Note: the PDK is modified. The flow below ran on ASAP7 with modified .lib files, in which the cells' delays, pin capacitances and power were randomly rescaled. The results are therefore not those of the original ASAP7. The other PDK files (.lef, .gds, wire RC) are unchanged.

**config.mk**
```make
export PLATFORM = asap7
export DESIGN_NAME = ad_frame_streamer_flat
export DESIGN_NICKNAME = d
export VERILOG_FILES = /design/src/rtl/ad_frame_streamer_if.sv /design/src/rtl/ad_frame_streamer.sv /design/src/flat_wrapper.sv
export SDC_FILE = /design/constraint.sdc
export NUM_CORES = 1
export LEC_CHECK = 0
export BC_NLDM_LIB_FILES = /design/modified/asap7sc7p5t_AO_RVT_FF_nldm_211120.lib /design/modified/asap7sc7p5t_INVBUF_RVT_FF_nldm_220122.lib /design/modified/asap7sc7p5t_OA_RVT_FF_nldm_211120.lib /design/modified/asap7sc7p5t_SIMPLE_RVT_FF_nldm_211120.lib /design/modified/asap7sc7p5t_SEQ_RVT_FF_nldm_220123.lib
export BUFFER_PORTS_ARGS = -buffer_cell BUFx2_ASAP7_75t_R
export CAP_MARGIN = 30
export CORE_MARGIN = 1.2
export CORE_UTILIZATION = 30
export CORNER = BC
export DETAILED_ROUTE_END_ITERATION = 7
export PLACE_DENSITY = 0.5
export SLEW_MARGIN = 20
export SYNTH_ARGS = -nofsm -noshare
export SYNTH_HDL_FRONTEND = slang
export SYNTH_SLANG_ARGS = --single-unit
```
**constraint.sdc**
```tcl
# times in ps, capacitances in fF
create_clock -name clk -period 463 [get_ports clk]
set_input_delay 46.3 -clock clk [delete_from_list [all_inputs] [get_ports clk]]
set_output_delay 46.3 -clock clk [all_outputs]
set_load 0.5 [all_outputs]
```
**src/rtl/ad_frame_streamer_if.sv**
```systemverilog
`default_nettype none
// ============================================================================
// Module   : ad_frame_streamer_if
// Brief    : Valid/ready beat stream carrying one averaged channel per beat.
//            Optional m_seq field present when AD_STREAM_SEQ_EN is defined.
// Revision : 1.0 - initial release
// ============================================================================
interface ad_frame_streamer_if #(
    parameter int DATA_W = 18,
    parameter int NUM_CH = 8
);
    localparam int CHAN_W = (NUM_CH > 1) ? $clog2(NUM_CH) : 1;

    logic              m_valid;
    logic              m_ready;
    logic [DATA_W-1:0] m_data;
    logic [CHAN_W-1:0] m_chan;
    logic              m_last;

`ifdef AD_STREAM_SEQ_EN
    logic [7:0]        m_seq;

    modport master (
        output m_valid, output m_data, output m_chan, output m_last, output m_seq,
        input  m_ready
    );
    modport slave (
        input  m_valid, input m_data, input m_chan, input m_last, input m_seq,
        output m_ready
    );
`else
    modport master (
        output m_valid, output m_data, output m_chan, output m_last,
        input  m_ready
    );
    modport slave (
        input  m_valid, input m_data, input m_chan, input m_last,
        output m_ready
    );
`endif
endinterface

`default_nettype wire

```
**src/rtl/ad_frame_streamer.sv**
```systemverilog
`default_nettype none
// ============================================================================
// Module   : ad_frame_streamer
// Brief    : Averages 2^DECIM_LOG2 frames of NUM_CH samples and streams the
//            result one channel per beat; busy-buffer frames are dropped and
//            counted. Macro AD_STREAM_SEQ_EN adds a per-frame m_seq counter.
// Revision : 1.0 - initial release
// ============================================================================
module ad_frame_streamer #(
    parameter int DATA_W     = 18,
    parameter int NUM_CH     = 8,
    parameter int DECIM_LOG2 = 2
) (
    input  wire logic                     clk,
    input  wire logic                     rst_n,
    input  wire logic                     en,
    input  wire logic                     frame_valid,
    input  wire logic [NUM_CH*DATA_W-1:0] ch_data,
    ad_frame_streamer_if.master           m,
    output logic                          overrun,
    output logic [7:0]                    ovr_cnt
);
    localparam int ACC_W  = DATA_W + DECIM_LOG2;
    localparam int CNT_W  = (DECIM_LOG2 > 0) ? DECIM_LOG2 : 1;
    localparam int CHAN_W = (NUM_CH > 1) ? $clog2(NUM_CH) : 1;
    localparam logic [CNT_W-1:0]  FRAME_MAX = CNT_W'((1 << DECIM_LOG2) - 1);
    localparam logic [CHAN_W-1:0] LAST_CH   = CHAN_W'(NUM_CH - 1);

    typedef enum logic [0:0] {
        IDLE = 1'b0,
        SEND = 1'b1
    } state_t;

    state_t                   state_q, state_d;
    logic [CHAN_W-1:0]        chan_q, chan_d;
    logic [CNT_W-1:0]         frame_cnt_q, frame_cnt_d;
    logic                     overrun_q, overrun_d;
    logic [7:0]               ovr_cnt_q, ovr_cnt_d;
    logic signed [ACC_W-1:0]  acc_q [NUM_CH];
    logic signed [ACC_W-1:0]  acc_d [NUM_CH];
    logic [DATA_W-1:0]        buf_q [NUM_CH];
    logic [DATA_W-1:0]        buf_d [NUM_CH];

    logic signed [ACC_W-1:0]  w_sample [NUM_CH];
    logic signed [ACC_W-1:0]  w_sum    [NUM_CH];
    logic [DATA_W-1:0]        w_res    [NUM_CH];

    logic w_fire;
    logic w_complete;
    logic w_last_accept;
    logic w_buf_free;
    logic w_load;

    // Sum includes the current sample so the completing frame loads in the same cycle.
    for (genvar k = 0; k < NUM_CH; k++) begin : g_ch
        logic signed [DATA_W-1:0] w_raw;
        assign w_raw       = ch_data[k*DATA_W +: DATA_W];
        assign w_sample[k] = ACC_W'(w_raw);
        assign w_sum[k]    = (frame_cnt_q == '0) ? w_sample[k] : (acc_q[k] + w_sample[k]);
        assign w_res[k]    = DATA_W'(w_sum[k] >>> DECIM_LOG2);
    end

    assign w_fire        = frame_valid && en;
    assign w_complete    = w_fire && (frame_cnt_q == FRAME_MAX);
    assign w_last_accept = (state_q == SEND) && (chan_q == LAST_CH) && m.m_ready;
    assign w_buf_free    = (state_q == IDLE) || w_last_accept;
    assign w_load        = w_complete && w_buf_free;

    always_comb begin
        frame_cnt_d = frame_cnt_q;
        overrun_d   = overrun_q;
        ovr_cnt_d   = ovr_cnt_q;
        for (int k = 0; k < NUM_CH; k++) begin
            acc_d[k] = acc_q[k];
            buf_d[k] = buf_q[k];
        end

        if (!en) begin
            frame_cnt_d = '0;
        end else if (frame_valid) begin
            frame_cnt_d = (frame_cnt_q == FRAME_MAX) ? '0 : frame_cnt_q + 1'b1;
            for (int k = 0; k < NUM_CH; k++) begin
                acc_d[k] = w_sum[k];
            end
        end

        if (w_load) begin
            for (int k = 0; k < NUM_CH; k++) begin
                buf_d[k] = w_res[k];
            end
        end else if (w_complete) begin
            overrun_d = 1'b1;
            if (ovr_cnt_q != 8'hFF) begin
                ovr_cnt_d = ovr_cnt_q + 8'd1;
            end
        end
    end

    always_comb begin
        state_d = state_q;
        chan_d  = chan_q;
        case (state_q)
            IDLE: begin
                if (w_load) begin
                    state_d = SEND;
                    chan_d  = '0;
                end
            end
            SEND: begin
                if (m.m_ready) begin
                    if (chan_q == LAST_CH) begin
                        state_d = w_load ? SEND : IDLE;
                        chan_d  = '0;
                    end else begin
                        chan_d = chan_q + 1'b1;
                    end
                end
            end
            default: begin
                state_d = IDLE;
                chan_d  = '0;
            end
        endcase
    end

    always_ff @(posedge clk or negedge rst_n) begin
        if (!rst_n) begin
            state_q     <= IDLE;
            chan_q      <= '0;
            frame_cnt_q <= '0;
            overrun_q   <= 1'b0;
            ovr_cnt_q   <= '0;
            for (int k = 0; k < NUM_CH; k++) begin
                acc_q[k] <= '0;
                buf_q[k] <= '0;
            end
        end else begin
            state_q     <= state_d;
            chan_q      <= chan_d;
            frame_cnt_q <= frame_cnt_d;
            overrun_q   <= overrun_d;
            ovr_cnt_q   <= ovr_cnt_d;
            for (int k = 0; k < NUM_CH; k++) begin
                acc_q[k] <= acc_d[k];
                buf_q[k] <= buf_d[k];
            end
        end
    end

    assign m.m_valid = (state_q == SEND);
    assign m.m_data  = buf_q[chan_q];
    assign m.m_chan  = chan_q;
    assign m.m_last  = (state_q == SEND) && (chan_q == LAST_CH);
    assign overrun   = overrun_q;
    assign ovr_cnt   = ovr_cnt_q;

`ifdef AD_STREAM_SEQ_EN
    logic [7:0] seq_q;

    always_ff @(posedge clk or negedge rst_n) begin
        if (!rst_n) begin
            seq_q <= '0;
        end else if (w_last_accept) begin
            seq_q <= seq_q + 8'd1;
        end
    end

    assign m.m_seq = seq_q;
`endif

endmodule

`default_nettype wire

```
**src/flat_wrapper.sv**
```systemverilog
// flat-port wrapper written by rule: the top's interface ports become plain ports
module ad_frame_streamer_flat 
#(
    parameter int DATA_W     = 18,
    parameter int NUM_CH     = 8,
    parameter int DECIM_LOG2 = 2
)
  (clk, rst_n, en, frame_valid, ch_data, overrun, ovr_cnt, m_m_valid, m_m_data, m_m_chan, m_m_last, m_m_ready);
  ad_frame_streamer_if #(.DATA_W(DATA_W), .NUM_CH(NUM_CH)) m_i ();
  input  wire logic clk;
  input  wire logic rst_n;
  input  wire logic en;
  input  wire logic frame_valid;
  input  wire logic [NUM_CH*DATA_W-1:0] ch_data;
  output logic overrun;
  output logic [7:0] ovr_cnt;
  output wire logic [$bits(m_i.m_valid)-1:0] m_m_valid;
  output wire logic [$bits(m_i.m_data)-1:0] m_m_data;
  output wire logic [$bits(m_i.m_chan)-1:0] m_m_chan;
  output wire logic [$bits(m_i.m_last)-1:0] m_m_last;
  input wire logic [$bits(m_i.m_ready)-1:0] m_m_ready;
  assign m_m_valid = m_i.m_valid;
  assign m_m_data = m_i.m_data;
  assign m_m_chan = m_i.m_chan;
  assign m_m_last = m_i.m_last;
  assign m_i.m_ready = m_m_ready;
  ad_frame_streamer #(.DATA_W(DATA_W), .NUM_CH(NUM_CH), .DECIM_LOG2(DECIM_LOG2)) u_core (.clk(clk), .rst_n(rst_n), .en(en), .frame_valid(frame_valid), .ch_data(ch_data), .m(m_i), .overrun(overrun), .ovr_cnt(ovr_cnt));
endmodule
```
**asap7_excerpts/config.mk**
```make
# Some lines of asap7/config.mk
# A value set with ?= is a default, which the design's own settings replace.
export DONT_USE_CELLS          = *x1p*_ASAP7* *xp*_ASAP7*
export DONT_USE_CELLS          += SDF* ICG*
export IO_PLACER_H             ?= M4
export IO_PLACER_V             ?= M5
export MIN_ROUTING_LAYER       ?= M2
export MIN_CLK_ROUTING_LAYER   ?= M4
export MAX_ROUTING_LAYER       ?= M7
```
**asap7_excerpts/tech.lef**
```lef
# Some lines of asap7/lef/asap7_tech_1x_201209.lef
LAYER M2
  TYPE ROUTING ;
  DIRECTION HORIZONTAL ;
  WIDTH 0.018 ;
  PITCH 0.045 0.036 ;
END M2
LAYER M3
  TYPE ROUTING ;
  DIRECTION VERTICAL ;
  PITCH 0.036 ;
  WIDTH 0.018 ;
END M3
LAYER M4
  TYPE ROUTING ;
  DIRECTION HORIZONTAL ;
  PITCH 0.048 ;
  WIDTH 0.024 ;
END M4
LAYER M5
  TYPE ROUTING ;
  DIRECTION VERTICAL ;
  PITCH 0.048 ;
  WIDTH 0.024 ;
END M5
LAYER M6
  TYPE ROUTING ;
  DIRECTION HORIZONTAL ;
  PITCH 0.064 ;
  WIDTH 0.032 ;
END M6
LAYER M7
  TYPE ROUTING ;
  DIRECTION VERTICAL ;
  PITCH 0.064 ;
  WIDTH 0.032 ;
  TYPE ROUTING ;
  DIRECTION VERTICAL ;
END M7
# Some lines of asap7/lef/asap7sc7p5t_28_R_1x_220121a.lef
SITE asap7sc7p5t
  CLASS CORE ;
  SIZE 0.054 BY 0.270 ;
END asap7sc7p5t
```
**asap7_excerpts/setRC.tcl**
```tcl
# Some lines of asap7/setRC.tcl
# kohm/um and fF/um, for estimates until the routed wires are extracted.
set_layer_rc -layer M2 -resistance 4.62311E-02 -capacitance 1.84542E-01
set_layer_rc -layer M3 -resistance 3.63251E-02 -capacitance 1.53955E-01
set_layer_rc -layer M4 -resistance 2.03083E-02 -capacitance 1.89434E-01
set_layer_rc -layer M5 -resistance 1.93005E-02 -capacitance 1.71593E-01
set_layer_rc -layer M6 -resistance 1.18619E-02 -capacitance 1.76146E-01
set_layer_rc -layer M7 -resistance 1.25311E-02 -capacitance 1.47030E-01
set_wire_rc -signal -resistance 3.23151E-02 -capacitance 1.73323E-01
set_wire_rc -clock -resistance 5.13971E-02 -capacitance 1.44549E-01
```
**asap7_excerpts/modified/cells.lib**
```liberty
/* Modified .lib (not the original ASAP7 values) */
/* An excerpt, not the whole library; the values are the modified ones that the flow read. Cells:
   for some kinds of gate, the type with the most instances after synthesis of the first run. It
   also covers part of the worst setup path after synthesis of the first run. Delay tables are given
   for some arcs of that path, cut to the rows and columns near its slews and loads. Where several
   tables fit an arc's edges, the slowest sets its delay; tables that set no delay on this path are
   left out. The other tables are samples, cut to their first index points. All files have the units
   and conditions of the first. Other cells, attributes and tables are omitted. */
/* /design/modified/asap7sc7p5t_AO_RVT_FF_nldm_211120.lib (modified) */
library (asap7sc7p5t_AO_RVT_FF_nldm_211120) {
  delay_model : table_lookup;
  capacitive_load_unit (1,ff);
  leakage_power_unit : "1pW";
  time_unit : "1ps";
  voltage_unit : "1V";
  input_threshold_pct_fall : 50;
  input_threshold_pct_rise : 50;
  nom_voltage : 0.77;
  output_threshold_pct_fall : 50;
  output_threshold_pct_rise : 50;
  slew_lower_threshold_pct_fall : 10;
  slew_lower_threshold_pct_rise : 10;
  slew_upper_threshold_pct_fall : 90;
  slew_upper_threshold_pct_rise : 90;
  lu_table_template (delay_template_7x7_x1) {
    variable_1 : input_net_transition;
    variable_2 : total_output_net_capacitance;
  }
  cell (AO21x1_ASAP7_75t_R) {
    area : 0.08748;
    leakage_power () {
      value : 33.6262;
    }
    pin (Y) {
      direction : output;
      function : "(A1 * A2) + (B)";
      max_capacitance : 46.08;
    }
    pin (A1) {
      direction : input;
      capacitance : 0.483606;
    }
    pin (A2) {
      direction : input;
      capacitance : 0.494655;
    }
    pin (B) {
      direction : input;
      capacitance : 0.494881;
    }
  }
  cell (AO221x1_ASAP7_75t_R) {
    area : 0.1458;
    pin (Y) {
      direction : output;
      function : "(A1 * A2) + (B1 * B2) + (C)";
      max_capacitance : 46.08;
      timing () {
        related_pin : "B2";
        timing_sense : positive_unate;
        timing_type : combinational;
        when : "(A1 * !A2 * B1 * !C)";
        cell_rise (delay_template_7x7_x1) {
          index_1 ("5, 10, 20");
          index_2 ("0.72, 1.44, 2.88, 5.76");
          values ( \
            "17.2825, 19.9651, 24.5583, 32.765", \
            "18.1883, 20.865, 25.4573, 33.6672", \
            "19.9964, 22.6574, 27.2857, 35.4893" \
          );
        }
      }
    }
    pin (A1) {
      direction : input;
      capacitance : 0.40903;
    }
    pin (A2) {
      direction : input;
      capacitance : 0.382365;
    }
    pin (B1) {
      direction : input;
      capacitance : 0.444939;
    }
    pin (B2) {
      direction : input;
      capacitance : 0.419317;
    }
    pin (C) {
      direction : input;
      capacitance : 0.416841;
    }
  }
}
/* /design/modified/asap7sc7p5t_INVBUF_RVT_FF_nldm_220122.lib (modified) */
library (asap7sc7p5t_INVBUF_RVT_FF_nldm_211120) {
  lu_table_template (delay_template_7x7_x1) {
    variable_1 : input_net_transition;
    variable_2 : total_output_net_capacitance;
  }
  cell (BUFx2_ASAP7_75t_R) {
    area : 0.0729;
    leakage_power () {
      value : 38.2706;
    }
    pin (Y) {
      direction : output;
      function : "A";
      max_capacitance : 92.16;
      timing () {
        related_pin : "A";
        timing_sense : positive_unate;
        timing_type : combinational;
        cell_rise (delay_template_7x7_x1) {
          index_1 ("5, 10");
          index_2 ("1.44, 2.88");
          values ( \
            "24.2544, 28.6256", \
            "27.1687, 31.5288" \
          );
        }
      }
    }
    pin (A) {
      direction : input;
      capacitance : 0.611665;
    }
  }
  cell (INVx1_ASAP7_75t_R) {
    area : 0.04374;
    leakage_power () {
      value : 12.068;
    }
    pin (Y) {
      direction : output;
      function : "!A";
      max_capacitance : 46.08;
    }
    pin (A) {
      direction : input;
      capacitance : 0.731576;
    }
  }
  cell (INVx2_ASAP7_75t_R) {
    area : 0.05832;
    pin (Y) {
      direction : output;
      function : "!A";
      max_capacitance : 92.16;
      timing () {
        related_pin : "A";
        timing_sense : negative_unate;
        timing_type : combinational;
        cell_rise (delay_template_7x7_x1) {
          index_1 ("20, 40, 80");
          index_2 ("1.44, 2.88");
          values ( \
            "13.9576, 19.0343", \
            "18.5528, 25.2674", \
            "24.9148, 34.0775" \
          );
        }
      }
    }
    pin (A) {
      direction : input;
      capacitance : 1.41288;
    }
  }
}
/* /design/modified/asap7sc7p5t_OA_RVT_FF_nldm_211120.lib (modified) */
library (asap7sc7p5t_OA_RVT_FF_nldm_211120) {
  lu_table_template (delay_template_7x7_x1) {
    variable_1 : input_net_transition;
    variable_2 : total_output_net_capacitance;
  }
  cell (OA211x2_ASAP7_75t_R) {
    area : 0.11664;
    pin (Y) {
      direction : output;
      function : "(A1 * B * C) + (A2 * B * C)";
      max_capacitance : 92.16;
      timing () {
        related_pin : "B";
        timing_sense : positive_unate;
        timing_type : combinational;
        when : "(A1 * A2 * C)";
        cell_fall (delay_template_7x7_x1) {
          index_1 ("10, 20");
          index_2 ("1.44, 2.88");
          values ( \
            "34.2147, 37.8379", \
            "38.1556, 41.784" \
          );
        }
      }
    }
    pin (A1) {
      direction : input;
      capacitance : 0.562813;
    }
    pin (A2) {
      direction : input;
      capacitance : 0.593236;
    }
    pin (B) {
      direction : input;
      capacitance : 0.454498;
    }
    pin (C) {
      direction : input;
      capacitance : 0.465151;
    }
  }
  cell (OA21x2_ASAP7_75t_R) {
    area : 0.10206;
    leakage_power () {
      value : 44.9893;
    }
    pin (Y) {
      direction : output;
      function : "(A1 * B) + (A2 * B)";
      max_capacitance : 92.16;
    }
    pin (A1) {
      direction : input;
      capacitance : 0.643091;
    }
    pin (A2) {
      direction : input;
      capacitance : 0.67443;
    }
    pin (B) {
      direction : input;
      capacitance : 0.661774;
    }
  }
}
/* /design/modified/asap7sc7p5t_SIMPLE_RVT_FF_nldm_211120.lib (modified) */
library (asap7sc7p5t_SIMPLE_RVT_FF_nldm_250407) {
  lu_table_template (delay_template_7x7) {
    variable_1 : input_net_transition;
    variable_2 : total_output_net_capacitance;
  }
  power_lut_template (power_template_7x7) {
    variable_1 : input_transition_time;
    variable_2 : total_output_net_capacitance;
  }
  cell (AND2x2_ASAP7_75t_R) {
    area : 0.08748;
    cell_leakage_power : 31.9863;
    leakage_power () {
      value : 31.9863;
    }
    pin (Y) {
      direction : output;
      function : "(A * B)";
      max_capacitance : 92.16;
      timing () {
        related_pin : "A";
        timing_sense : positive_unate;
        timing_type : combinational;
        cell_rise (delay_template_7x7) {
          index_1 ("5, 10, 20");
          index_2 ("1.44, 2.88, 5.76");
          values ( \
            "26.6808, 31.2494, 39.1302", \
            "28.4617, 33.0259, 40.8963", \
            "31.64, 36.2284, 44.1221" \
          );
        }
      }
    }
    pin (A) {
      direction : input;
      capacitance : 0.41849;
    }
    pin (B) {
      direction : input;
      capacitance : 0.426988;
    }
  }
  cell (FAx1_ASAP7_75t_R) {
    area : 0.20412;
    pin (CON) {
      direction : output;
      function : "(!A * !B) + (!A * !CI) + (!B * !CI)";
      max_capacitance : 46.08;
      timing () {
        related_pin : "B";
        timing_sense : negative_unate;
        timing_type : combinational;
        when : "(A * !CI)";
        cell_fall (delay_template_7x7) {
          index_1 ("5, 10, 20");
          index_2 ("2.88, 5.76");
          values ( \
            "28.47, 44.0959", \
            "30.4298, 46.101", \
            "34.4474, 50.1872" \
          );
        }
      }
    }
    pin (SN) {
      direction : output;
      function : "(A * B * !CI) + (A * !B * CI) + (!A * B * CI) + (!A * !B * !CI)";
      max_capacitance : 46.08;
    }
    pin (A) {
      direction : input;
      capacitance : 1.65506;
    }
    pin (B) {
      direction : input;
      capacitance : 1.816;
    }
    pin (CI) {
      direction : input;
      capacitance : 1.33754;
    }
  }
  cell (MAJx2_ASAP7_75t_R) {
    area : 0.13122;
    cell_leakage_power : 84.7251;
    leakage_power () {
      value : 84.7251;
    }
    pin (Y) {
      direction : output;
      function : "(A * B) + (A * C) + (B * C)";
      max_capacitance : 92.16;
    }
    pin (A) {
      direction : input;
      capacitance : 0.534672;
    }
    pin (B) {
      direction : input;
      capacitance : 1.01307;
    }
    pin (C) {
      direction : input;
      capacitance : 0.872419;
    }
  }
  cell (NAND2x1_ASAP7_75t_R) {
    area : 0.08748;
    cell_leakage_power : 47.4648;
    leakage_power () {
      value : 47.4648;
    }
    pin (Y) {
      direction : output;
      function : "(!A) + (!B)";
      max_capacitance : 46.08;
      timing () {
        related_pin : "A";
        timing_sense : negative_unate;
        timing_type : combinational;
        cell_rise (delay_template_7x7) {
          index_1 ("5, 10, 20");
          index_2 ("0.72, 1.44, 2.88");
          values ( \
            "9.61613, 12.0989, 16.9251", \
            "11.6485, 14.1462, 19.0052", \
            "15.2449, 18.2167, 23.2674" \
          );
        }
      }
      internal_power () {
        related_pin : "B";
        rise_power (power_template_7x7) {
          index_1 ("5, 10");
          index_2 ("0.72, 1.44, 2.88");
          values ( \
            "0.354819, 0.387932, 0.418229", \
            "0.323616, 0.352345, 0.38576" \
          );
        }
      }
    }
    pin (A) {
      direction : input;
      capacitance : 1.0574;
    }
    pin (B) {
      direction : input;
      capacitance : 1.05894;
    }
  }
  cell (NOR2x1_ASAP7_75t_R) {
    area : 0.08748;
    cell_leakage_power : 24.7714;
    leakage_power () {
      value : 24.7714;
    }
    pin (Y) {
      direction : output;
      function : "(!A * !B)";
      max_capacitance : 46.08;
      timing () {
        related_pin : "A";
        timing_sense : negative_unate;
        timing_type : combinational;
        cell_fall (delay_template_7x7) {
          index_1 ("10, 20");
          index_2 ("2.88, 5.76");
          values ( \
            "18.0002, 26.8846", \
            "22.1179, 31.0568" \
          );
        }
      }
    }
    pin (A) {
      direction : input;
      capacitance : 0.969602;
    }
    pin (B) {
      direction : input;
      capacitance : 0.982729;
    }
  }
  cell (OR3x1_ASAP7_75t_R) {
    area : 0.08748;
    cell_leakage_power : 48.0524;
    leakage_power () {
      value : 48.0524;
    }
    pin (Y) {
      direction : output;
      function : "(A) + (B) + (C)";
      max_capacitance : 46.08;
    }
    pin (A) {
      direction : input;
      capacitance : 0.634084;
    }
    pin (B) {
      direction : input;
      capacitance : 0.594791;
    }
    pin (C) {
      direction : input;
      capacitance : 0.62688;
    }
  }
  cell (OR4x1_ASAP7_75t_R) {
    area : 0.10206;
    pin (Y) {
      direction : output;
      function : "(A) + (B) + (C) + (D)";
      max_capacitance : 46.08;
      timing () {
        related_pin : "D";
        timing_sense : positive_unate;
        timing_type : combinational;
        cell_fall (delay_template_7x7) {
          index_1 ("20, 40");
          index_2 ("0.72, 1.44");
          values ( \
            "39.7234, 43.8468", \
            "43.1219, 47.3329" \
          );
        }
      }
    }
    pin (A) {
      direction : input;
      capacitance : 0.637222;
    }
    pin (B) {
      direction : input;
      capacitance : 0.595236;
    }
    pin (C) {
      direction : input;
      capacitance : 0.593964;
    }
    pin (D) {
      direction : input;
      capacitance : 0.61153;
    }
  }
  cell (TIEHIx1_ASAP7_75t_R) {
    area : 0.04374;
    cell_leakage_power : 0.683228;
    leakage_power () {
      value : 0.683228;
    }
    pin (H) {
      direction : output;
      function : "1";
    }
  }
  cell (XNOR2x2_ASAP7_75t_R) {
    area : 0.16038;
    cell_leakage_power : 58.6587;
    leakage_power () {
      value : 58.6587;
    }
    pin (Y) {
      direction : output;
      function : "(A * B) + (!A * !B)";
      max_capacitance : 92.16;
      timing () {
        related_pin : "A";
        timing_sense : non_unate;
        timing_type : combinational;
        cell_rise (delay_template_7x7) {
          index_1 ("5, 10, 20");
          index_2 ("1.44, 2.88");
          values ( \
            "24.675, 27.3732", \
            "26.0499, 28.7546", \
            "28.4564, 31.1575" \
          );
        }
      }
      internal_power () {
        related_pin : "B";
        rise_power (power_template_7x7) {
          index_1 ("5, 10");
          index_2 ("1.44, 2.88");
          values ( \
            "1.99877, 2.03031", \
            "1.97967, 2.00933" \
          );
        }
      }
    }
    pin (A) {
      direction : input;
      capacitance : 0.995661;
    }
    pin (B) {
      direction : input;
      capacitance : 0.933193;
    }
  }
}
/* /design/modified/asap7sc7p5t_SEQ_RVT_FF_nldm_220123.lib (modified) */
library (asap7sc7p5t_SEQ_RVT_FF_nldm_220123) {
  lu_table_template (delay_template_7x7) {
    variable_1 : input_net_transition;
    variable_2 : total_output_net_capacitance;
  }
  power_lut_template (passive_power_template_7x1) {
    variable_1 : input_transition_time;
  }
  cell (DFFASRHQNx1_ASAP7_75t_R) {
    area : 0.37908;
    leakage_power () {
      value : 122.029;
    }
    pin (QN) {
      direction : output;
      function : "IQN";
      max_capacitance : 46.08;
      timing () {
        related_pin : "CLK";
        timing_sense : non_unate;
        timing_type : rising_edge;
        cell_fall (delay_template_7x7) {
          index_1 ("5, 10");
          index_2 ("0.72, 1.44, 2.88, 5.76");
          values ( \
            "36.8876, 40.8451, 47.2242, 56.9538", \
            "38.4351, 42.3977, 48.7774, 58.5041" \
          );
        }
      }
    }
    pin (CLK) {
      direction : input;
      capacitance : 0.367301;
      internal_power () {
        when : "(!D * !RESETN * !SETN * !QN)";
        rise_power (passive_power_template_7x1) {
          index_1 ("5, 10");
          values ( \
            "0.34788, 0.342846" \
          );
        }
      }
    }
    pin (D) {
      direction : input;
      capacitance : 0.455103;
    }
    pin (RESETN) {
      direction : input;
      capacitance : 0.586124;
    }
    pin (SETN) {
      direction : input;
      capacitance : 0.850056;
    }
    ff (IQN,IQNN) {
      clear : "!SETN";
      clocked_on : "CLK";
      next_state : "!D";
      preset : "!RESETN";
    }
  }
}
```
(results with the modified .lib)
# --- Word level (Yosys, flattened, before mapping) ---
# Index checks and enable logic that the tools add are counted.
word_totals:
  ff_bits: 319
  output_inout_bits: 32
  elab_cells: 75
classes:
  addsub: 11
  order_cmp: 1
  eq_ne: 6
  muxes: 22
  bitwise: 3
  reduce_logical: 11
ops:
  columns: ["op", "count"]
  rows:
  - ["$add A20 B18 Y20", 8]
  - ["$mux W20", 8]
  - ["$bmux W18 S3", 1]
  - ["$mux W18", 2]
  - ["$mux W3", 3]
  - ["$add A8 B1 Y8 const B", 1]
  - ["$ne A8 B8 Y1 const B", 1]
  - ["$mux W2", 3]
  - ["$pmux W3 S2", 1]
  - ["$reduce_and A2 Y1", 3]
  - ["$logic_and A1 B1 Y1", 5]
  - ["$ge A4 B4 Y1 const B", 1]
  - ["$ne A2 B1 Y1 const B", 2]
  - ["$not A3 Y4", 1]
  - ["$add A3 B1 Y3 const B", 1]
  - ["$eq A3 B3 Y1 const B", 1]
  - ["$mux W1", 3]
  - ["$reduce_and A3 Y1", 1]
  - ["$add A2 B1 Y2 const B", 1]
  - ["$eq A2 B2 Y1 const B", 1]
  - ["$logic_not A2 Y1", 1]
  - ["$ne A2 B2 Y1 const B", 1]
  - ["$not A1 Y1", 2]
  - ["$pmux W1 S2", 1]
  - ["$logic_or A1 B1 Y1", 1]

# --- Depth between registers and ports, before layout ---
# Gate-level depths: netlist of the first run.
logic_depth:
  ltp_word: 9
  mapped_depth: 13

# --- Worst setup path after synthesis of the first run ---
# OpenSTA, ideal clock, no wires.
synth_timing:
  kind: "reg-to-reg"
  from: "register u_core.acc_q[60] (netlist bit)"
  to: "register u_core.acc_q[78] (netlist bit)"
  setup_time_ps: 6.5
  t_arrival_ps: 424.3
  required_time_ps: 456.5
  slack_ps: 32.3
  stages_incl_launch_ff: 13
  period_less_slack_ps: 430.7
  cell_sequence: "DFFASRHQNx1 INVx1 AND2x2 FAx1 INVx2 MAJx2 AO221x1 AND4x1 OA211x2 NOR2x1 OR4x1 OA211x2 OA211x2"
synth_between:
  elab_chain_cells: 2
synth_lines:
  columns: ["element", "line_no", "rtl"]
  rows:
  - ["start, declared", "ad_frame_streamer.sv:39", "logic signed [ACC_W-1:0] acc_q [NUM_CH];"]
  - ["start signal, assigned by index", "ad_frame_streamer.sv:144", "acc_q[k] <= acc_d[k];"]
  - ["$add A20 B18 Y20", "ad_frame_streamer.sv:59", "assign w_sum[k] = (frame_cnt_q == '0) ? w_sample[k] : (acc_q[k] + w_sample[k]);"]
  - ["$mux W20", "ad_frame_streamer.sv:59", null]
# Every way passes these cells.
# A chain may end at the register's enable or synchronous reset.

# --- Worst setup path after layout of the first run ---
layout_timing:
  from: "register u_core.chan_q[1] (netlist: u_core.m.m_chan[1])"
  to: "output port m_m_data[9]"
layout_between:
  elab_chain_cells: 4
layout_lines:
  columns: ["element", "line_no", "rtl"]
  rows:
  - ["start, declared", "ad_frame_streamer.sv:35", "logic [CHAN_W-1:0] chan_q, chan_d;"]
  - ["start signal, assigned", "ad_frame_streamer.sv:139", "chan_q <= chan_d;"]
  - ["$not A3 Y4 (implied by the code)", "ad_frame_streamer.sv:151", "assign m.m_data = buf_q[chan_q];"]
  - ["$bmux W18 S3", "ad_frame_streamer.sv:151", null]
  - ["$mux W18 (implied by the code) (2 in series)", "ad_frame_streamer.sv:151", null]
  - ["end, declared", "flat_wrapper.sv:18", "output wire logic [$bits(m_i.m_data)-1:0] m_m_data;"]
# Every way passes these cells. The select of a mux whose other input is x is not followed.

# --- Cells and area after synthesis of the first run, for the excerpt's cell types ---
synth_cell_usage:
  columns: ["cell", "count", "area_um2"]
  rows:
  - ["INVx1", 356, 15.571]
  - ["NAND2x1", 354, 30.968]
  - ["DFFASRHQNx1", 319, 120.927]
  - ["XNOR2x2", 318, 51.001]
  - ["OA21x2", 291, 29.699]
  - ["AO21x1", 263, 23.007]
  - ["AND2x2", 214, 18.721]
  - ["OA211x2", 187, 21.812]
  - ["BUFx2", 164, 11.956]
  - ["OR3x1", 131, 11.460]
  - ["NOR2x1", 67, 5.861]
  - ["MAJx2", 53, 6.955]
  - ["AO221x1", 41, 5.978]
  - ["OR4x1", 17, 1.735]
  - ["INVx2", 13, 0.758]
  - ["FAx1", 8, 1.633]
  - ["TIEHIx1", 1, 0.044]
  - ["other types (30)", 579, 73.921]
  - ["all cells", 3376, 432.005]

# --- Worst setup path after synthesis of the first run, arc by arc ---
# OpenSTA, ideal clock, no wires.
synth_launch:
  kind: "reg-to-reg"
  launch_clk_at_ps: 0.0
synth_path_arcs:
  columns: ["cell", "arc", "edge_in_out", "input_slew_ps", "fanout", "output_load_fF", "cell_delay_ps"]
  rows:
  - ["DFFASRHQNx1", "CLK -> QN", "rise -> fall", 0.0, 3, 1.97, 41.6]
  - ["INVx1", "A -> Y", "fall -> rise", 22.1, 2, 0.91, 16.5]
  - ["AND2x2", "A -> Y", "rise -> rise", 19.6, 1, 1.81, 32.7]
  - ["FAx1", "B -> CON", "rise -> fall", 17.7, 4, 3.52, 37.0]
  - ["INVx2", "A -> Y", "fall -> rise", 58.7, 3, 2.78, 28.8]
  - ["MAJx2", "B -> Y", "rise -> rise", 35.2, 2, 1.29, 34.6]
  - ["AO221x1", "B2 -> Y", "rise -> rise", 12.4, 3, 2.49, 24.7]
  - ["AND4x1", "A -> Y", "rise -> rise", 20.6, 3, 2.13, 51.1]
  - ["OA211x2", "A1 -> Y", "rise -> rise", 34.1, 1, 0.94, 32.4]
  - ["NOR2x1", "A -> Y", "rise -> fall", 11.5, 4, 3.45, 20.4]
  - ["OR4x1", "D -> Y", "fall -> fall", 28.5, 1, 0.45, 39.6]
  - ["OA211x2", "B -> Y", "fall -> fall", 12.8, 1, 0.45, 32.8]
  - ["OA211x2", "B -> Y", "fall -> fall", 11.0, 1, 0.45, 32.1]
synth_capture:
  t_arrival_ps: 424.3
  required_time_ps: 456.5
  slack_ps: 32.3

(results with the modified .lib)
==> results, run 1 <==
- The clock passes through at most 3 buffers.
- The via density per instance is 7.665.
- The maximum fanout along the worst path is 7.
- The final reports fail on setup timing.
- The share of the synthesized area in compound gates (AO/OA/AOI/OAI) is 27.95%.
- Traced cell by cell, the critical path runs through BUFx6f, BUFx12f, NAND2x2, OA211x2, OR3x1, OA21x2, BUFx3.
- Yosys attributes the largest share of cell area to DFFASRHQNx1_ASAP7_75t_R 28%, XNOR2x2_ASAP7_75t_R 12%, NAND2x1_ASAP7_75t_R 7.2%, OA21x2_ASAP7_75t_R 6.9%, AO21x1_ASAP7_75t_R 5.3%.
- The required arrival time at the worst endpoint is 417 ps.
- The logic gate share of total power is 65.1%.
- The number of DRC violations after detailed-routing iteration 0 is 782.
- The number of detailed-routing iterations run before antenna repair is 4.
- The floorplan step set the die height to 40.35 um.
- The post-route fraction of the period consumed by the critical path is 102.1%.
- At the end of routability-driven placement, the weighted congestion stood at 0.5611.
- The count of port buffers added during placement is 180.
- In this run the number of H-tree levels came out at 1.
- The number of unique standard cell types used by synthesis is 47.
- The yosys synthesis warning count is 1.
- The largest individual stage delay along the critical path comes from the cell DFFASRHQNx1_ASAP7_75t_R.
- The critical path is of the reg2out type.
- The first-pass GRT wire length is 17870 um.
- The adder and majority cell fraction of the synthesized area is 1.988%.
- In this run the core area contains 139 standard-cell rows.
- The tree is rooted in a BUFx8_ASAP7_75t_R.
- The worst setup path is launched from a register.
- In this run the mean area of a mapped cell was 0.1280 um2.
- Summed over its instances, the top area cell type makes up 27.99% of the synthesized netlist area.
- The number of global-route vias before repair is 30366.
- The worst path setup slack after routing is -9.722 ps.
- The number of maximum-capacitance constraint violations is 0.
- The total count of max-transition violations in the final report is 0.
- The routed layout has 34845 vias.
- Counting flops with an async set or reset pin after synthesis yields a share of 100.0%.
- Cells with a size suffix above 1 make up 45.12% of the layout.
- Across the routed clock network, the largest skew measured is 12.37 ps.
- After synthesis the netlist holds a flip-flop and latch count of 319.
- The area growth from synthesis to layout is 16.47%.
- TritonCTS built the clock tree.
- Among all flip-flop cells after synthesis, the most frequent one is DFFASRHQNx1_ASAP7_75t_R.
- After synthesis, the largest family of logic cells by area is compound AO/OA/AOI/OAI gates.
- The total half-perimeter wirelength after legalization and detailed placement is 8781 um.
- Setup repair after global routing could not meet its margin everywhere.
- The count of cells in the finished layout, fillers not included, comes to 4546.
- The instance count after placement with tap cells included is 4109.
- The internal power of the cells totals 5.052 mW.
- The share of total power dissipated in sequential elements is 22.6%.
- The total clock buffers created by CTS is 20.
- Of the total power, the share spent switching nets is 33.19%.
- In the final design database the tool counted 4342 nets.
- The share of the synthesized netlist area taken by xor and xnor gates is 12.79%.
- For this design, the sink count on the clock tree is 319.
- The post-synthesis cell count is 3376.
- The final hold violation count is 0.
- The critical path data arrival time is 426 ps.
- The routed design has 12250 um of wire.
- The sort of element at the end of the critical path is a primary output.
- Leaving out fill and tap cells, the most frequent cell in the layout is BUFx2_ASAP7_75t_R.
- The synthesized design spends more area on one cell type than any other, namely DFFASRHQNx1_ASAP7_75t_R.
- At the placement stage, the worst setup path has a slack of 18.12 ps.
- The width of the chip is 40.35 um.
- The synthesized netlist devotes 22.28% of its cell area to simple gates.
- For this run, the top clock speed supported by timing is 2.115 GHz.
- The pin count of the biggest net entering global routing is 71.
- The number of antenna cells inserted is 0.
- In the final routing, the length of wire on M2 measures 5155 um.
- The total core area is 1421 um2.
- The worst hold path belongs to the class in2reg.
- The run finished, with violations left.
- The headroom to the max-slew limit is 43.05%.
- Global routing used 8.668% of the available tracks.
- Clock-pin slew was measured on the worst setup and hold paths at 26 ps.
- In the detailed route, the total length drawn on M3 is 6046 um.
- The final critical delay including setup and external delays is 472.7 ps.
- The number of DRC violations after detailed routing is 0.
- At the pin with the least slew margin, the transition time is 182.2 ps.
- The leakage power total is 142.2 nW.
- The stage delay of the slowest cell on the critical path is 55 ps.
- The final total power is 7.562 mW.
- The maximum ir drop on the vdd rail is 5.089 mV.
- The length of routed M4 wiring is 803 um.
- The I/O pin count is 181.
- The proportion of synthesized chip area in sequential cells is 27.99%.
- The total setup violations reported at the end of the flow is 17.
- In the layout the commonest cells are 555 x BUFx2_ASAP7_75t_R, 355 x INVx1_ASAP7_75t_R, 351 x NAND2x1_ASAP7_75t_R, 319 x DFFASRHQNx1_ASAP7_75t_R, 319 x TIEHIx1_ASAP7_75t_R.
- The total negative setup slack is -103.0 ps.
- The number of antenna-violating nets in the routed design is 0.
- For this configuration, the core starts out at a cell density of 30.41%.
- Dividing the detail-routed wire length by the instance count gives 2.694 um.
- The die footprint is 1628 um2.
- The synthesized cell area is 432.0 um2.
- The power share of the clock group is 12.2%.
- The net load switching power is 2.510 mW.
- The total congestion overflow after global routing is 0.
- The count of filler cells inserted in the layout is 7155.
- Dividing total power by cell area gives a power density of 15030 nW/um2.
- The later pin in the worst-skew pair is clocked with a latency of 147 ps.
kinds of logic (layout without fill, tap and decap cells):
family                   Yosys count  in the layout
buffers and inverters            550           1053
XOR/XNOR                         344            344
adder cells (fa/ha/maj)           61             61
AND/OR/NAND/NOR                 1047           1048
other                              1            319
flip-flops                       319            319
AO/OA/AOI/OAI                   1054           1054
final timing paths:
path                                                     start  slack, ps                            end  depth (start not counted)
worst max register to register   u_core.acc_q[120]$_DFFE_PN0P_         20  u_core.acc_q[130]$_DFFE_PN0P_                         12
min in group asynchronous                                rst_n         13   u_core.acc_q[62]$_DFFE_PN0P_                          4
worst min-delay path                               ch_data[29]         11  u_core.acc_q[131]$_DFFE_PN0P_                          5
worst max-delay path            u_core.m.m_chan[1]$_DFFE_PN0P_        -10                    m_m_data[9]                          7
worst min register to register      u_core.overrun$_DFFE_PN0P_         39     u_core.overrun$_DFFE_PN0P_                          1
max in group asynchronous                                rst_n        369    u_core.acc_q[5]$_DFFE_PN0P_                          4
critical path: cells and delay by family (launching register included):
family / cells / cell delay [ps]
AND/OR/NAND/NOR: 2 / 42
AO/OA/AOI/OAI: 2 / 57
buffers and inverters: 3 / 114
flip-flops: 1 / 55
power groups by stage:
stage               Combinational, mW  Clock (mW)  Sequential, mW
floorplan                        4.08           0            1.68
detailed placement               4.65           0            1.74
global route                     5.09       0.973            1.74
finish                           4.93       0.924            1.71
CTS                              4.89       0.941            1.71
global placement                 4.65           0            1.74
routing by layer:
layer  track usage [%]  up-vias
M1                   -    12959
M2               21.46    20149
M3               18.00     1573
M4               1.412      160
M5               1.078        4
M6                   0        0
M7                   0        -
timing repair:
action | 4_1_cts | 5_1_grt
setup endpoints to repair | 19 | 23
cloned | 8 | 3
setup buffers | 2 | 2
hold buffers | 387 | 0
pin swaps | 0 | 3
hold endpoints to repair | 373 | 0
registers in the layout, summed over array words and instances (netlist names):
register / cells
u_core.m.m_chan: 3
u_core.acc_q: 160
u_core.frame_cnt_q: 2
u_core.overrun: 1
u_core.m.m_valid: 1
u_core.buf_q: 144
u_core.ovr_cnt: 8
cell usage after synthesis (53+ instances only):
cell type / n
OAI21x1_ASAP7_75t_R: 62
AND2x2_ASAP7_75t_R: 214
BUFx2_ASAP7_75t_R: 164
AO21x1_ASAP7_75t_R: 263
OA211x2_ASAP7_75t_R: 187
OR3x1_ASAP7_75t_R: 131
INVx1_ASAP7_75t_R: 356
AND4x1_ASAP7_75t_R: 62
XNOR2x2_ASAP7_75t_R: 318
DFFASRHQNx1_ASAP7_75t_R: 319
OA21x2_ASAP7_75t_R: 291
NOR2x1_ASAP7_75t_R: 67
NAND2x1_ASAP7_75t_R: 354
AND3x1_ASAP7_75t_R: 106
MAJx2_ASAP7_75t_R: 53
stage by stage:
stage	utilization (%)	cell area, um2	hold WS (ps)
floorplan	-	445.9	29.23
global placement	32.60	463.1	39.12
detailed placement	32.60	463.1	39.09
CTS	35.34	502.1	0.09109
global route	35.42	503.2	4.757
finish	35.42	503.2	10.52
cell type report:
type / count / area [um2] / share of cell area, %
repair buffers: 649 / 52.05 / 10.34
tie cells: 319 / 13.95 / 2.773
well taps: 348 / 10.15 / 2.017
inverters: 369 / 16.34 / 3.248
multi-input cells: 2507 / 281.4 / 55.92
flip-flops and latches: 319 / 120.9 / 24.03
clock buffers: 25 / 6.707 / 1.333
clock inverters: 10 / 1.648 / 0.3274
No activity file was read; power rests on OpenSTA's default activity.
==> run 2, diff against run 1 <==
Settings changed: CTS_BUF_LIST from default to BUFx4_ASAP7_75t_R BUFx8_ASAP7_75t_R.
(results with the modified .lib)
==> results, run 2 (synthesis results as in run 1) <==
- The flow ran to the end, but the final reports show violations.
- The checks that failed: setup timing.
- Setup repair after global routing could not meet its margin everywhere.
- The placed standard-cell area is 463.1 um2 (unchanged).
- The total setup violations reported at the end of the flow is 6 (-11).
- Relative to the synthesized area, the layout overhead comes to 15.98%.
- The worst setup path is launched from a register.
- The total negative setup slack is -11.95 ps (+91.06 ps).
- The total vias in the final route is 34587 (-0.74%).
- The later-pin clock latency in the skew report is 139 ps (-8 ps).
- The slew at the pin with the worst max-slew slack was 175.8 ps (-6.427 ps).
- The number of DRC violations after detailed-routing iteration 0 is 747 (-4.5%).
- The critical path is of the reg2out type.
- The register clock-pin slew on the reported worst setup and hold paths is 22 ps (-4 ps).
- The tree is rooted in a BUFx8_ASAP7_75t_R.
- The total count of max-transition violations in the final report was 0 (unchanged).
- The worst clock skew on the final layout is 9.071 ps (-3.296 ps).
- The final total power was 7.581 mW (+0.25%).
- The overall routed net length is 12240 um (about the same).
- The launching point of the worst reg2reg path is u_core.m.m_chan[0]$_DFFE_PN0P_.
- The post-route fraction of the period consumed by the critical path came to 101.4% (-0.73 points).
- The total core area came to 1421 um2 (unchanged).
- The via density per instance is 7.625 (-0.52%).
- The number of flip-flops in the largest register was 160 (unchanged).
- The total congestion overflow after global routing is 0 (unchanged).
- The top cell types in the final layout, fill and taps aside, are 518 x BUFx2_ASAP7_75t_R, 362 x INVx1_ASAP7_75t_R, 349 x NAND2x1_ASAP7_75t_R, 319 x DFFASRHQNx1_ASAP7_75t_R, 319 x TIEHIx1_ASAP7_75t_R.
- The number of global-route vias before repair came to 30354 (-0.040%).
- The logic gate share of total power is 64.4% (-0.7 points).
- The length of routed wiring on M2 is 5139 um (-0.31%).
- The required arrival time at the worst endpoint is 417 ps (about the same).
- The internal portion of total power is 5.102 mW (+0.99%).
- The final hold violation count is 0 (unchanged).
- The average wire per cell in the routed design was 2.699 um (+0.20%).
- The width of the chip was 40.35 um (unchanged).
- The pin count of the biggest net entering global routing was 71 (unchanged).
- The area of all placed cells without fillers is 501.0 um2 (-0.43%).
- The first-pass GRT wire length is 17810 um (-0.32%).
- The number of detailed-routing iterations run before antenna repair is 4 (unchanged).
- The die footprint is 1628 um2 (unchanged).
- The net load switching power came to 2.479 mW (-1.2%).
- The maximum ir drop on the vdd rail is 4.837 mV (-5.0%).
- The leakage power total is 141.3 nW (-0.64%).
- The die height is 40.35 um (unchanged).
- The number of DRC violations after detailed routing was 0 (unchanged).
- The final critical delay including setup and external delays is 469.3 ps (-3.378 ps).
- The worst hold path belongs to the class in2reg.
- The count of port buffers added during placement was 180 (unchanged).
- The hold-critical path depth is 4 (-1).
- Leaving out fill and tap cells, the most frequent cell in the layout is BUFx2_ASAP7_75t_R.
- The worst reg-to-reg setup slack is 5 ps (-15 ps).
- The number of cells traversed by the worst register-to-register path is 8 (-4).
- The number of maximum-capacitance constraint violations is 0 (unchanged).
- The multi-input combinational cell area is 281.3 um2 (about the same).
- The depth of the CTS H-tree is 2 (+1).
- The sink count of the clock tree is 319 (unchanged).
- The I/O pin count is 181 (unchanged).
- The number of antenna-violating nets in the routed design is 0 (unchanged).
- The origin of the worst min-delay path is ch_data[143].
- The number of antenna cells inserted came to 0 (unchanged).
- The sort of element at the end of the critical path is a primary output.
- The share of final-layout standard cells stronger than drive strength 1 was 44.89% (-0.23 points).
- The number of placement rows is 139 (unchanged).
- The length of routed M4 wiring is 837 um (+4.2%).
- The total clock buffers created by CTS is 40 (+100%).
- The worst hold path terminates at u_core.buf_q[16]$_DFFE_PN0P_.
- The largest register by flop count is u_core.acc_q.
- The total area of sequential cells is 120.9 um2 (unchanged).
- The proportion of power drawn by flip-flops and latches is 22.6% (about the same).
- The critical register-to-register path endpoint is u_core.buf_q[51]$_DFFE_PN0P_.
- The count of filler cells inserted in the layout was 7202 (+0.66%).
- The routed wire length on M3 is 5964 um (-1.4%).
- The starting density of the core is 30.41% (unchanged).
- The achievable frequency is 2.131 GHz (+0.72%).
- The worst path setup slack after routing is -6.344 ps (+3.378 ps).
- The weighted congestion reported at the end of routability-driven placement is 0.5611 (unchanged).
- The power per standard cell area was 15130 nW/um2 (+0.68%).
- TritonCTS built the clock tree.
- The critical path data arrival time is 423 ps (-3 ps).
- The net switching share of the total power was 32.70% (-0.49 points).
- The power share of the clock group is 13.0% (+0.8 points).
- The maximum fanout along the worst path came to 33 (+26).
- The total half-perimeter wirelength after legalization and detailed placement is 8781 um (unchanged).
- The final layout net count was 4320 (-0.51%).
- The maximum number of buffers from clock root to sink is 3 (unchanged).
- The total routing usage reported by global routing was 8.687% (+0.019 points).
- The headroom to the max-slew limit is 45.06% (+2.0 points).
## run 2: cell types whose count changed in the layout (fill, tap and decap cells not counted), moves of 3 or more
cell                 before  now
BUFx2_ASAP7_75t_R       555  518
BUFx8_ASAP7_75t_R         5   49
INVx2_ASAP7_75t_R        14   17
INVx1_ASAP7_75t_R       355  362
BUFx4_ASAP7_75t_R         1    6
BUFx3_ASAP7_75t_R        57   53
BUFx16f_ASAP7_75t_R      20    2
## run 2: worst max-delay path: stages (launching register included)
cell and delay (ps):
DFFASRHQNx1_ASAP7_75t_R 68, BUFx16f_ASAP7_75t_R 53, NAND2x1_ASAP7_75t_R 12, OA211x2_ASAP7_75t_R 41
OR3x1_ASAP7_75t_R 36, OA21x2_ASAP7_75t_R 26, BUFx2_ASAP7_75t_R 32
## run 2: cell type report
| cell class | count | area share (%) |
|---|---|---|
| Sequential cell | 319 | 24.14 |
| Tap cell | 348 | 2.025 |
| Multi-Input combinational cell | 2506 | 56.15 |
| Timing Repair Buffer | 608 | 9.719 |
| Clock buffer | 53 | 1.763 |
| Clock inverter | 14 | 0.1601 |
| Inverter | 369 | 3.262 |
| Tie cell | 319 | 2.785 |
## run 2: how the worst max path moves through the flow
stage	startpoint	endpoint	slack, ps	depth (start not counted)
detailed placement	ch_data[72]	u_core.acc_q[78]$_DFFE_PN0P_	18	12
global route	u_core.m.m_chan[0]$_DFFE_PN0P_	m_m_data[13]	-24	6
finish	u_core.m.m_chan[0]$_DFFE_PN0P_	m_m_data[14]	-6	6
floorplan	u_core.acc_q[60]$_DFFE_PN0P_	u_core.acc_q[78]$_DFFE_PN0P_	32	12
CTS	u_core.m.m_chan[1]$_DFFE_PN0P_	m_m_data[4]	-18	5
global placement	ch_data[72]	u_core.acc_q[78]$_DFFE_PN0P_	19	12
## run 2: stage by stage
| step | instances | utilization (%) | setup WS [ps] | hold WS, ps |
|---|---|---|---|---|
| after floorplan | 3694 | - | 32.25 | 29.23 |
| final | 4536 | 35.27 | -6.344 | 12.45 |
| after global placement | 4109 | 32.60 | 19.07 | 39.12 |
| after CTS | 4528 | 35.16 | -18.40 | 0.2558 |
| after global routing | 4536 | 35.27 | -23.76 | 2.255 |
| after detailed placement | 4109 | 32.60 | 18.12 | 39.09 |
## run 2: per-layer routing
layer / vias up / track usage (%) / part of all wire [%]
M7: - / 0 / 0
M6: 0 / 0 / 0
M5: 2 / 1.585 / 2.5
M4: 196 / 1.597 / 6.8
M3: 1505 / 17.74 / 49
M2: 19955 / 21.25 / 42
M1: 12929 / - / -
## run 2: power by group through the flow
stage | clock, mW | combinational [mW] | sequential, mW
6_report | 0.987 | 4.88 | 1.71
5_1_grt | 1.05 | 5.06 | 1.74
4_1_cts | 1.01 | 4.83 | 1.71
3_5_place_dp | 0 | 4.65 | 1.74
3_3_place_gp | 0 | 4.65 | 1.74
2_1_floorplan | 0 | 4.08 | 1.68
## run 2: repair_timing
action	CTS	global route
hold buffers	350	0
endpoints found under the setup margin	19	19
hold endpoints to repair	370	0
setup buffers	0	2
cloned	2	6
pin swaps	1	5
==> run 3, diff against run 2 <==
Settings changed: SETUP_SLACK_MARGIN from default to 40.0.
(results with the modified .lib)
==> results, run 3 (synthesis results as in run 1) <==
- The worst slack after detailed placement is 17.93 ps (-0.1906 ps).
- The checks that failed: setup timing.
- The average wire per cell in the routed design is 2.707 um (+0.30%).
- In the layout the commonest cells are 520 x BUFx2_ASAP7_75t_R, 354 x INVx1_ASAP7_75t_R, 347 x NAND2x1_ASAP7_75t_R, 319 x DFFASRHQNx1_ASAP7_75t_R, 319 x TIEHIx1_ASAP7_75t_R.
- The power per standard cell area is 15280 nW/um2 (+0.99%).
- The starting density of the core is 30.41% (unchanged).
- Leaving out fill and tap cells, the most frequent cell in the layout is BUFx2_ASAP7_75t_R.
- The achievable frequency is 2.106 GHz (-1.1%).
- The total setup violations reported at the end of the flow is 17 (+11).
- The number of placement rows is 139 (unchanged).
- The tree is rooted in a BUFx8_ASAP7_75t_R.
- The sink count of the clock tree was 319 (unchanged).
- The depth of the CTS H-tree came to 2 (unchanged).
- The critical path data arrival time was 428 ps (+5 ps).
- The maximum fanout along the worst path is 11 (-67%).
- The worst reg-to-reg setup slack is 41 ps (+36 ps).
- The classification of the worst setup path is reg2out.
- The final critical delay including setup and external delays is 474.7 ps (+5.387 ps).
- The number of detailed-routing iterations run before antenna repair is 4 (unchanged).
- The net load switching power is 2.524 mW (+1.8%).
- The first-pass GRT wire length is 17910 um (+0.52%).
- The weighted congestion reported at the end of routability-driven placement was 0.5599 (-0.21%).
- The leakage power total is 143.9 nW (+1.8%).
- The required arrival time at the worst endpoint is 417 ps (about the same).
- The total routing usage reported by global routing is 8.740% (+0.053 points).
- The total clock buffers created by CTS is 41 (+2.5%).
- The worst setup path is launched from a register.
- The maximum number of buffers from clock root to sink came to 3 (unchanged).
- The cell with the largest stage delay on the worst path is DFFASRHQNx1_ASAP7_75t_R.
- The run finished, with violations left.
- The number of antenna cells inserted is 0 (unchanged).
- The proportion of power drawn by flip-flops and latches is 22.1% (-0.5 points).
- The slew at the pin with the worst max-slew slack is 219.9 ps (+44.05 ps).
- The register clock-pin slew on the reported worst setup and hold paths came to 22 ps (about the same).
- The width of the chip is 40.35 um (unchanged).
- The headroom to the max-slew limit is 31.30% (-14 points).
- The final hold violation count is 0 (unchanged).
- The logic gate share of total power is 64.4% (about the same).
- The total half-perimeter wirelength after legalization and detailed placement was 8646 um (-1.5%).
- STA classifies the critical path endpoint as a primary output.
- The later-pin clock latency in the skew report is 142 ps (+3 ps).
- The final layout net count was 4347 (+0.63%).
- The number of flip-flops in the largest register came to 160 (unchanged).
- The post-route fraction of the period consumed by the critical path is 102.5% (+1.2 points).
- The total congestion overflow after global routing was 0 (unchanged).
- Compared with the post-synthesis result, the final layout area differs by 17.19%.
- The total core area came to 1421 um2 (unchanged).
- The share of final-layout standard cells stronger than drive strength 1 is 45.76% (+0.87 points).
- The maximum ir drop on the vdd rail is 4.588 mV (-5.1%).
- The overall routed net length came to 12370 um (+1.1%).
- The stage delay of the slowest cell on the critical path came to 57 ps (-11 ps).
- The total vias in the final route is 34936 (+1.0%).
- The worst path setup slack after routing was -11.73 ps (-5.387 ps).
- The pin count of the biggest net entering global routing is 86 (+21%).
- The internal portion of total power is 5.212 mW (+2.2%).
- The number of DRC violations after detailed-routing iteration 0 is 688 (-7.9%).
- The via density per instance is 7.645 (+0.26%).
- The die footprint came to 1628 um2 (unchanged).
- The number of global-route vias before repair is 30241 (-0.37%).
- The instance count after placement with tap cells included came to 4101 (-0.19%).
- TritonCTS built the clock tree.
- The largest register by flop count is u_core.acc_q.
- The number of antenna-violating nets in the routed design is 0 (unchanged).
- The net switching share of the total power is 32.63% (-0.070 points).
- The class of the tightest hold or removal check is in2async.
- The number of maximum-capacitance constraint violations is 0 (unchanged).
- The I/O pin count was 181 (unchanged).
- The worst clock skew on the final layout is 10.20 ps (+1.132 ps).
- Setup repair after global routing could not meet its margin everywhere.
- The number of DRC violations after detailed routing came to 0 (unchanged).
- The signal on the critical path passes through BUFx3, BUFx16f, NAND2x1, OA211x2, OR3x1, OA21x2, BUFx2.
- The power share of the clock group is 13.5% (+0.5 points).
- The number of standard cells in the layout, taps in and fillers out was 4570 (+0.75%).
- The count of port buffers added during placement came to 180 (unchanged).
- The total count of max-transition violations in the final report is 0 (unchanged).
- The die height is 40.35 um (unchanged).
[run 3: worst max-delay path: cells and delay by family, from the launching register on]
family	cells	cell delay, ps
AO/OA/AOI/OAI	2	66
buffers and inverters	3	105
AND/OR/NAND/NOR	2	47
flip-flops	1	57
[run 3: timing repair]
action / in CTS / in global routing
cloned: 3 / 10
hold endpoints to repair: 370 / 1
pin swaps: 18 / 26
hold buffers: 357 / 1
setup buffers: 10 / 11
setup endpoints to repair: 31 / 37
[run 3: final timing paths]
kind / endpoint / depth (start not counted) / startpoint
worst max-delay path: m_m_data[15] / 7 / u_core.m.m_chan[0]$_DFFE_PN0P_
worst min-delay path: u_core.acc_q[113]$_DFFE_PN0P_ / 4 / rst_n
worst max register to register: u_core.acc_q[78]$_DFFE_PN0P_ / 12 / u_core.acc_q[60]$_DFFE_PN0P_
worst min register to register: u_core.overrun$_DFFE_PN0P_ / 1 / u_core.overrun$_DFFE_PN0P_
max in group asynchronous: u_core.acc_q[99]$_DFFE_PN0P_ / 4 / rst_n
min in group clk: u_core.buf_q[17]$_DFFE_PN0P_ / 4 / ch_data[143]
[run 3: through the flow]
step	instance area (um2)	TNS [ps]	utilization, %	power (mW)	hold slack [ps]
floorplan	446.1	0	-	5.759	29.23
global placement	462.6	0	32.56	6.385	39.41
detailed placement	462.6	0	32.56	6.388	39.26
CTS	501.8	-291.5	35.32	7.638	0.05676
global route	506.3	-440.7	35.64	7.995	3.109
finish	506.3	-83.96	35.64	7.736	6.737
[run 3: routing by layer]
metal | vias up | global-route usage, % | routed length (um)
M1 | 12991 | - | -
M2 | 20252 | 20.91 | 5089
M3 | 1495 | 18.27 | 6189
M4 | 198 | 1.702 | 792
M5 | 0 | 1.447 | 302
M6 | 0 | 0 | 0
M7 | - | 0 | 0
[run 3: power by group through the flow]
stage,Sequential [mW],Combinational [mW],Clock (mW)
5_1_grt,1.73,5.16,1.11
6_report,1.71,4.98,1.05
3_3_place_gp,1.73,4.65,0
4_1_cts,1.71,4.86,1.06
2_1_floorplan,1.68,4.08,0
3_5_place_dp,1.73,4.65,0
[run 3: layout make-up]
type	count	area [um2]
Clock buffer	55	9.258
Clock inverter	20	1.254
Fill cell	7166	914.4
Inverter	369	16.48
Multi-Input combinational cell	2507	282.4
Sequential cell	319	120.9
Tap cell	348	10.15
Tie cell	319	13.95
Timing Repair Buffer	633	51.88
